===== config.mk =====
export PLATFORM = ihp-sg13g2
export DESIGN_NAME = branch_resolve
export DESIGN_NICKNAME = d
export VERILOG_FILES = /design/src/rtl/branch_resolve_pkg.sv /design/src/rtl/branch_resolve.sv
export SDC_FILE = /design/constraint.sdc
export NUM_CORES = 1
export LEC_CHECK = 0
export BUFFER_PORTS_ARGS = -buffer_cell sg13g2_buf_2
export CORE_MARGIN = 18
export CORE_UTILIZATION = 45
export CTS_BUF_LIST = sg13g2_buf_2
export DETAILED_ROUTE_END_ITERATION = 16
export PLACE_DENSITY_LB_ADDON = 0.3
export SKIP_CTS_REPAIR_TIMING = 1
export SLEW_MARGIN = 20
export SYNTH_ARGS = -nofsm -noshare
export SYNTH_HDL_FRONTEND = slang
export SYNTH_SLANG_ARGS = --single-unit

===== constraint.sdc =====
create_clock -name clk -period 2.8 [get_ports clk]
set_input_delay 0 -clock clk [delete_from_list [all_inputs] [get_ports clk]]
set_output_delay 0 -clock clk [all_outputs]
set_load 0.005 [all_outputs]

===== src/rtl/branch_resolve_pkg.sv =====
// -----------------------------------------------------------------------------
// branch_resolve_pkg
// Shared definitions for the execute-stage branch resolver:
//   - decoded opcode layout (control-flow flag bit indices, funct3 position)
//   - default opcode width and default post-redirect bubble count
//   - FSM state encoding
//   - funct3 legality helper for conditional branches
// -----------------------------------------------------------------------------
package branch_resolve_pkg;

  // Decoded opcode layout: [0] BRANCH, [1] JAL, [2] JALR, [5:3] funct3.
  localparam int OPLEN_DEFAULT        = 6;
  localparam int OP_BRANCH_BIT        = 0;
  localparam int OP_JAL_BIT           = 1;
  localparam int OP_JALR_BIT          = 2;
  localparam int OP_FUNCT3_LSB        = 3;

  // Bubbles requested of fetch/decode after a redirect (legal range 1..3).
  localparam int FLUSH_CYCLES_DEFAULT = 2;

  typedef enum logic [1:0] {
    ST_IDLE  = 2'b00,
    ST_HOLD  = 2'b01,
    ST_FLUSH = 2'b10
  } br_state_e;

  // funct3 values 010 and 011 have no conditional-branch meaning; the
  // comparator output is undefined for them, so they must resolve not-taken.
  function automatic logic funct3_is_branch(input logic [2:0] funct3);
    return (funct3 != 3'b010) && (funct3 != 3'b011);
  endfunction

endpackage


===== src/rtl/branch_resolve.sv =====
// -----------------------------------------------------------------------------
// branch_resolve
// Execute-stage control-flow resolver. Decides whether the current instruction
// redirects fetch, computes the redirect target and the link value, and
// presents a registered result to the memory stage. After a taken redirect
// leaves toward memory, it raises flush_fd for FLUSH_CYCLES cycles and refuses
// new instructions meanwhile.
//
// Ports
//   clk, rst_n        core clock, asynchronous active-low reset
//   valid_de/ready_de upstream handshake (instruction in)
//   decoded_op_de     decoded opcode: BRANCH/JAL/JALR flags + funct3
//   comp_out          comparator result for conditional branches
//   pc_de, imm_de     instruction PC and sign-extended immediate
//   rs1data_de        rs1 operand (JALR base)
//   valid_em/ready_em downstream handshake (result out)
//   jump_en_em        redirect taken
//   jump_addr_em      redirect target
//   link_data_em      pc + 4 (rd writeback for JAL/JALR)
//   misalign_em       taken target not word aligned (trap raised downstream)
//   flush_fd          level request to kill fetch/decode contents
// -----------------------------------------------------------------------------
module branch_resolve
  import branch_resolve_pkg::*;
#(
  parameter int XLEN         = 32,
  parameter int OPLEN        = OPLEN_DEFAULT,
  parameter int FLUSH_CYCLES = FLUSH_CYCLES_DEFAULT
) (
  input  logic             clk,
  input  logic             rst_n,
  input  logic             valid_de,
  output logic             ready_de,
  input  logic [OPLEN-1:0] decoded_op_de,
  input  logic             comp_out,
  input  logic [XLEN-1:0]  pc_de,
  input  logic [XLEN-1:0]  imm_de,
  input  logic [XLEN-1:0]  rs1data_de,
  output logic             valid_em,
  input  logic             ready_em,
  output logic             jump_en_em,
  output logic [XLEN-1:0]  jump_addr_em,
  output logic [XLEN-1:0]  link_data_em,
  output logic             misalign_em,
  output logic             flush_fd
);

  // Counter holds FLUSH_CYCLES-1 at most, so two bits cover the 1..3 range.
  localparam logic [1:0] FLUSH_LOAD = 2'(FLUSH_CYCLES - 1);

  br_state_e       state;
  logic [1:0]      flush_cnt;

  logic            is_branch;
  logic            is_jal;
  logic            is_jalr;
  logic [2:0]      funct3;
  logic            taken_de;
  logic [XLEN-1:0] sum_de;
  logic [XLEN-1:0] target_de;
  logic [XLEN-1:0] link_de;
  logic            misalign_de;
  logic            accept;
  logic            load;

  // ---------------------------------------------------------------------------
  // Resolution of the incoming instruction
  // ---------------------------------------------------------------------------
  // NOTE: every signal written here gets a value on every path (defaults
  // first), so no latch is inferred even if a branch is added later.
  always_comb begin
    is_branch   = decoded_op_de[OP_BRANCH_BIT];
    is_jal      = decoded_op_de[OP_JAL_BIT];
    is_jalr     = decoded_op_de[OP_JALR_BIT];
    funct3      = decoded_op_de[OP_FUNCT3_LSB +: 3];

    taken_de    = is_jal | is_jalr | (is_branch & funct3_is_branch(funct3) & comp_out);

    // One shared adder: the base is rs1 for JALR, the PC otherwise.
    sum_de      = (is_jalr ? rs1data_de : pc_de) + imm_de;
    target_de   = sum_de;
    if (is_jalr) begin
      target_de[0] = 1'b0;
    end

    link_de     = pc_de + XLEN'(4);
    misalign_de = taken_de & (target_de[1:0] != 2'b00);
  end

  // Accepting while a taken result departs is allowed by the handshake, but
  // that instruction is on the wrong path and is simply not loaded.
  assign ready_de = (state == ST_IDLE) || ((state == ST_HOLD) && ready_em);
  assign accept   = valid_de && ready_de;
  assign load     = accept && !((state == ST_HOLD) && jump_en_em);

  // ---------------------------------------------------------------------------
  // Control FSM and registered result
  // ---------------------------------------------------------------------------
  // NOTE: all state here uses non-blocking assignments so every register
  // samples pre-edge values regardless of statement order.
  always_ff @(posedge clk or negedge rst_n) begin
    if (!rst_n) begin
      // NOTE: every register, including the result datapath, is reset so a
      // reset in any state leaves no stale result visible downstream.
      state        <= ST_IDLE;
      flush_cnt    <= '0;
      valid_em     <= 1'b0;
      jump_en_em   <= 1'b0;
      jump_addr_em <= '0;
      link_data_em <= '0;
      misalign_em  <= 1'b0;
      flush_fd     <= 1'b0;
    end else begin
      case (state)
        ST_IDLE: begin
          if (accept) begin
            state    <= ST_HOLD;
            valid_em <= 1'b1;
          end
        end

        ST_HOLD: begin
          if (ready_em) begin
            if (jump_en_em) begin
              state       <= ST_FLUSH;
              valid_em    <= 1'b0;
              flush_fd    <= 1'b1;
              flush_cnt   <= FLUSH_LOAD;
              jump_en_em  <= 1'b0;
              misalign_em <= 1'b0;
            end else if (!accept) begin
              state    <= ST_IDLE;
              valid_em <= 1'b0;
            end
            // Otherwise a new instruction replaces the departing one and
            // valid_em stays high.
          end
        end

        ST_FLUSH: begin
          if (flush_cnt == 2'd0) begin
            state    <= ST_IDLE;
            flush_fd <= 1'b0;
          end else begin
            flush_cnt <= flush_cnt - 2'd1;
          end
        end

        default: begin
          state    <= ST_IDLE;
          valid_em <= 1'b0;
          flush_fd <= 1'b0;
        end
      endcase

      if (load) begin
        jump_en_em   <= taken_de;
        jump_addr_em <= target_de;
        link_data_em <= link_de;
        misalign_em  <= misalign_de;
      end
    end
  end

endmodule


==> results of run 1 <==
report_power, final:
group          internal (mW)  switching [mW]  total [mW]
logic                  0.654           0.662        1.32
registers               2.05           0.176        2.22
clock network          0.127           0.251       0.379
total                   2.83            1.09        3.92
cells by family (layout without fill, tap and decap cells):
logic type                after synthesis  after routing  share of synthesized area
buffers and inverters                  69            333                     0.0546
AOI/OAI and AO/OA                     155            155                      0.160
and+or+nand+nor                       234            234                      0.212
DFF                                    72             72                      0.375
xor gates and xnor gates               87             87                      0.134
muxes                                  33             33                     0.0637
area by class of cell:
cell class / count / area [um2]
fillers: 1136 / 8470
multi-input cells: 509 / 5360
flip-flops and latches: 72 / 3530
repair buffers: 282 / 2980
clock buffers: 17 / 154
inverters: 26 / 143
clock inverters: 8 / 43.5
cells in the mapped netlist (5+ instances only):
cell      instances
inv_1            25
and4_1            8
or2_1             5
nand3_1          21
dfrbpq_1         72
nor2_1           34
a22oi_1           9
xor2_1           21
nor3_1           18
and2_1           20
mux2_1           33
nand4_1           5
a21o_1           13
xnor2_1          66
a21oi_1          27
a221oi_1          7
nand2_1         100
o21ai_1          99
buf_1            33
buf_2             6
stage by stage:
| step | util | hold WS, ns |
|---|---|---|
| final | 0.591 | 0.0372 |
| after CTS | 0.537 | -0.174 |
| after detailed placement | 0.527 | 0.194 |
| after global placement | 0.527 | 0.188 |
| after floorplan | - | 0.0970 |
| after global routing | 0.591 | 0.00173 |
worst min-delay path, cell delays in order:
cell     delay (ns)
buf_2          0.06
xnor2_1        0.10
xnor2_1        0.12
o21ai_1        0.05
routing by layer:
layer | vias to the layer above | GRT usage
Metal1 | 2779 | -
Metal2 | 2418 | 0.226
Metal3 | 131 | 0.145
Metal4 | 0 | 0
Metal5 | - | 0
registers in the layout (all words and copies together), names as in the netlist:
register and cells:
flush_cnt 2, jump_en_em 1, jump_addr_em 32, link_data_em 32
misalign_em 1, valid_em 1, flush_fd 1, state 2
how the worst min path moves through the flow:
stage	slack (ns)	from	to
global placement	0.19	pc_de[2]	link_data_em[2]$_DFFE_PN0P_
global route	0.002	imm_de[17]	jump_addr_em[17]$_DFFE_PN0P_
finish	0.04	imm_de[10]	jump_addr_em[10]$_DFFE_PN0P_
floorplan	0.1	rst_n	flush_cnt[0]$_DFFE_PN0P_
CTS	-0.17	pc_de[2]	link_data_em[2]$_DFFE_PN0P_
detailed placement	0.19	pc_de[2]	link_data_em[2]$_DFFE_PN0P_
==> flow_summary.json, run 1 <==
{
  "crit_path_cell_trace": "dlygate4sd3_1, buf_2, and4_1, and4_1, and4_1, and4_2, and4_1, and4_2, and3_2, and4_1, nand2_1, xor2_1, dlygate4sd3_1, o21ai_1",
  "endpoint_kind": "flip-flop",
  "timing.critical_path.buf_inv": 3,
  "worst_pin_slew_ns": 0.314,
  "rr_startpoint": "state[1]$_DFFE_PN0P_",
  "synth_ff_type": "dfrbpq_1",
  "p_total_mw": 3.92,
  "crit_slowest_cell": "dlygate4sd3_1",
  "dp_hpwl_mm": 18.7,
  "crit_start": "pc_de[4]",
  "via_per_inst": 5.83,
  "final_cell_mix": "193 x buf_2, 100 x nand2_1, 99 x o21ai_1, 72 x dfrbpq_1, 68 x dlygate4sd3_1",
  "slew_headroom": 0.875,
  "io_pins": 176,
  "die-area_mm2": 0.0326,
  "syn_nets": 757,
  "synth_area_leaders": "dfrbpq_1 38%, xnor2_1 10%, o21ai_1 9.6%",
  "ys_seq_area_frac": 0.375,
  "synth.largest_area_cell": "dfrbpq_1",
  "start_util": 0.455,
  "cap_violations": 0,
  "nNetsFinal": 1015,
  "fin_crit_sh": 0.969,
  "wl_metal3_mm": 10.2,
  "clock-sinks": 72,
  "grt_antenna_before_repair": 0,
  "portBuffers": 174,
  "grt_pass1_wl_mm": 34.2,
  "vdd_drop_max_uv": 5140,
  "grt_pass1_vias": 5154,
  "hold_depth": 4,
  "fin_skew_ns": 0.0129,
  "path_clk_slew_ns": 0.07,
  "drv_fanout": 1,
  "max_stage_delay_ns": 0.39,
  "p_leak_nw": 608,
  "clock.fmax_mhz": 368,
  "ys_seq_elements": 72,
  "nWellTaps": 0,
  "synthesis.area_mm2": 0.00940,
  "dpl_worst_slack_ns": 0.315,
  "rows": 38,
  "synth.distinct_cells": 33,
  "cts_buffers": 17,
  "avgSynthCellArea_um2": 14.5,
  "start_kind": "input port",
  "dp.cells": 821,
  "drt_iter0_drc": 323,
  "yosys_warnings": 1,
  "synth_cells": 650,
  "design_area_mm2": 0.0122,
  "r2r_cells": 6,
  "overflow": 0,
  "outcome": "finished with violations",
  "violations": "fanout limit",
  "drc_errors": 0,
  "cp.arrival_ns": 2.92,
  "tns_ns": 0,
  "wl_metal2_mm": 12.5,
  "finalNonFillerCells": 914,
  "num_vias": 5328,
  "htree_levels": 4,
  "hold_violations": 0,
  "setup_viol_count_final": 0,
  "postRouteAntennaNets": 0,
  "setup_ws_ns": 0.0861,
  "cp_common_cell": "and4_1",
  "slew_violations": 0,
  "rrSetupSlack_ns": 1.26,
  "antenna_cells": 0,
  "path_max_fanout": 4,
  "highest-signal-layer": "Metal4",
  "core_area_mm2": 0.0207,
  "drt_wl_total_mm": 23.4,
  "worstSetupEndpoint": "link_data_em[28]$_DFFE_PN0P_",
  "finalWeightedCongestion": 0.558,
  "worstPathRequired_ns": 3.01,
  "die_y_um": 181,
  "period_needed_ns": 2.71,
  "mostFrequentLayoutCell": "buf_2",
  "first_pass_iters": 4,
  "synth_top_area_share": 0.375,
  "syn_to_final_growth_pct": 29.9,
  "cp.depth": 14,
  "cts_tree": "built",
  "critical_path_class": "in2reg",
  "power_per_cell_area_mw_per_mm2": 321,
  "die_w_um": 181,
  "reg2reg_to": "misalign_em$_DFFE_PN0P_",
  "cp_top_family": "simple AND/OR/NAND/NOR gates",
  "avgRoutedWirePerCell_um": 25.6,
  "cts-root-buf": "buf_2",
  "cts.path.max_buffers": 2,
  "track_usage": 0.0906,
  "metal4_length_um": 731,
  "clk_latency_ns": 0.33,
  "drive_gt1_frac": 0.217,
  "min_path_type": "in2reg",
  "placedInstanceArea_mm2": 0.0109,
  "grt_max_degree": 17
}
No activity file was read; power rests on OpenSTA's default activity.
==> run 2, diff against run 1 <==
==> constraint.sdc (replaced) <==
create_clock -name clk -period 2.8 [get_ports clk]
set_input_delay 0.14 -clock clk [delete_from_list [all_inputs] [get_ports clk]]
set_output_delay 0.14 -clock clk [all_outputs]
set_load 0.005 [all_outputs]
==> run 2 against run 1 <==
Compared with the run above:
- the flow still finishes with violations (fanout limit)
- clock power shrank 2%
- register-to-register slack gained 0.20 ns
- clock skew shrank 0.0056 ns
- critical endpoint is now link_data_em[31]$_DFFE_PN0P_
- largest power group unchanged
==> flow_summary.json, run 2 (same netlist as run 1, synthesis figures left out) <==
{
  "outcome": "finished with violations",
  "violations": "fanout limit",
  "clock.fmax_mhz": 377,
  "cts_buffers": 17,
  "min_path_type": "in2reg",
  "rows": 38,
  "fin_crit_sh": 0.948,
  "first_pass_iters": 5,
  "start_util": 0.455,
  "cp.arrival_ns": 2.87,
  "track_usage": 0.0902,
  "grt_max_degree": 17,
  "die_w_um": 181,
  "reg.largest.list": "jump_addr_em: 32 flops, link_data_em: 32 flops",
  "fin_skew_ns": 0.00731,
  "path_clk_slew_ns": 0.07,
  "finalWeightedCongestion": 0.561,
  "mostFrequentLayoutCell": "buf_2",
  "rsz0062_at_grt": "no",
  "nWellTaps": 0,
  "clk_latency_ns": 0.34,
  "slew_violations": 0,
  "p_leak_nw": 635,
  "drt_wl_total_mm": 22.5,
  "final_cell_mix": "192 x buf_2, 100 x nand2_1, 99 x o21ai_1, 72 x dfrbpq_1, 66 x xnor2_1",
  "avgRoutedWirePerCell_um": 26.1,
  "vdd_drop_max_uv": 4130,
  "drive_gt1_frac": 0.231,
  "cts_tree": "built",
  "setup_viol_count_final": 0,
  "p_total_mw": 3.85,
  "htree_levels": 4,
  "tns_ns": 0,
  "dp_hpwl_mm": 18.6,
  "portBuffers": 174,
  "drv_fanout": 1,
  "grt_antenna_before_repair": 0,
  "die-area_mm2": 0.0326,
  "core_area_mm2": 0.0207,
  "via_per_inst": 5.98,
  "hold_violations": 0,
  "clock-sinks": 72,
  "endpoint_kind": "flip-flop",
  "cap_violations": 0,
  "syn_to_final_growth_pct": 20.9,
  "overflow": 0,
  "critical_path_class": "in2reg",
  "start_kind": "input port",
  "cts.path.max_buffers": 2,
  "cts-root-buf": "buf_2",
  "period_needed_ns": 2.66,
  "drt_iter0_drc": 297,
  "slew_headroom": 0.868,
  "path_max_fanout": 4,
  "num_vias": 5150,
  "grt_pass1_wl_mm": 33.9,
  "die_y_um": 181,
  "power_per_cell_area_mw_per_mm2": 338,
  "io_pins": 176,
  "postRouteAntennaNets": 0,
  "worstPathRequired_ns": 3.01,
  "grt_pass1_vias": 5074,
  "antenna_cells": 0,
  "worst_pin_slew_ns": 0.330,
  "drc_errors": 0,
  "nNetsFinal": 962
}
run 2: cell types whose count changed in the layout (fill, tap and decap cells not counted), sizes merged:
cell / delta
dlygate4sd3: -53
run 2: per-layer routing:
metal / track usage / wire length (um) / up-vias
Metal3: 0.142 / 9850 / 108
Metal1: - / - / 2683
Metal4: 0.00123 / 558 / 2
Metal2: 0.228 / 12100 / 2357
Metal5: 0 / 0 / -
run 2: report_power, final:
part | internal [mW] | total (mW) | switching (mW)
clock network | 0.127 | 0.372 | 0.244
registers | 2.05 | 2.22 | 0.175
logic | 0.604 | 1.25 | 0.648
run 2: final timing paths:
check / end / depth (start not counted) / slack (ns) / startpoint
max: link_data_em[31]$_DFFE_PN0P_ / 14 / 0.14 / pc_de[5]
max reg2reg: jump_addr_em[5]$_DFFE_PN0P_ / 7 / 1.46 / state[0]$_DFFE_PN0P_
max in group asynchronous: jump_addr_em[21]$_DFFE_PN0P_ / 5 / 1.69 / rst_n
min in group asynchronous: link_data_em[29]$_DFFE_PN0P_ / 2 / 0.42 / rst_n
min reg2reg: link_data_em[24]$_DFFE_PN0P_ / 2 / 0.29 / link_data_em[24]$_DFFE_PN0P_
min: link_data_em[10]$_DFFE_PN0P_ / 3 / 0.04 / pc_de[10]
run 2: worst max-delay path, cell delays in order:
cell and delay (ns):
dlygate4sd3_1 0.35, buf_2 0.09, and4_1 0.23, and4_1 0.24, and4_1 0.26, and4_2 0.24, and4_1 0.21, and4_2 0.23
and3_2 0.17, and4_1 0.22, and4_1 0.23, nand2_2 0.07, xor2_1 0.10, o21ai_1 0.09
run 2: area by class of cell:
| cell class | count | area (um2) |
|---|---|---|
| timing repair buffer | 229 | 2140 |
| multi-input combinational | 509 | 5360 |
| sequential | 72 | 3530 |
| fill | 1232 | 9310 |
| inverter | 26 | 143 |
| clock inverter | 8 | 43.5 |
| clock buffer | 17 | 154 |
run 2: stage by stage:
step	setup WS, ns	utilization	instances	hold slack (ns)	cell area (um2)
3_3_place_gp	0.220	0.528	821	0.273	10900
6_report	0.144	0.550	861	0.0386	11400
4_1_cts	0.528	0.538	846	-0.0369	11100
3_5_place_dp	0.172	0.528	821	0.276	10900
5_1_grt	0.0832	0.550	861	0.000217	11400
2_1_floorplan	0.424	-	650	0.237	9400
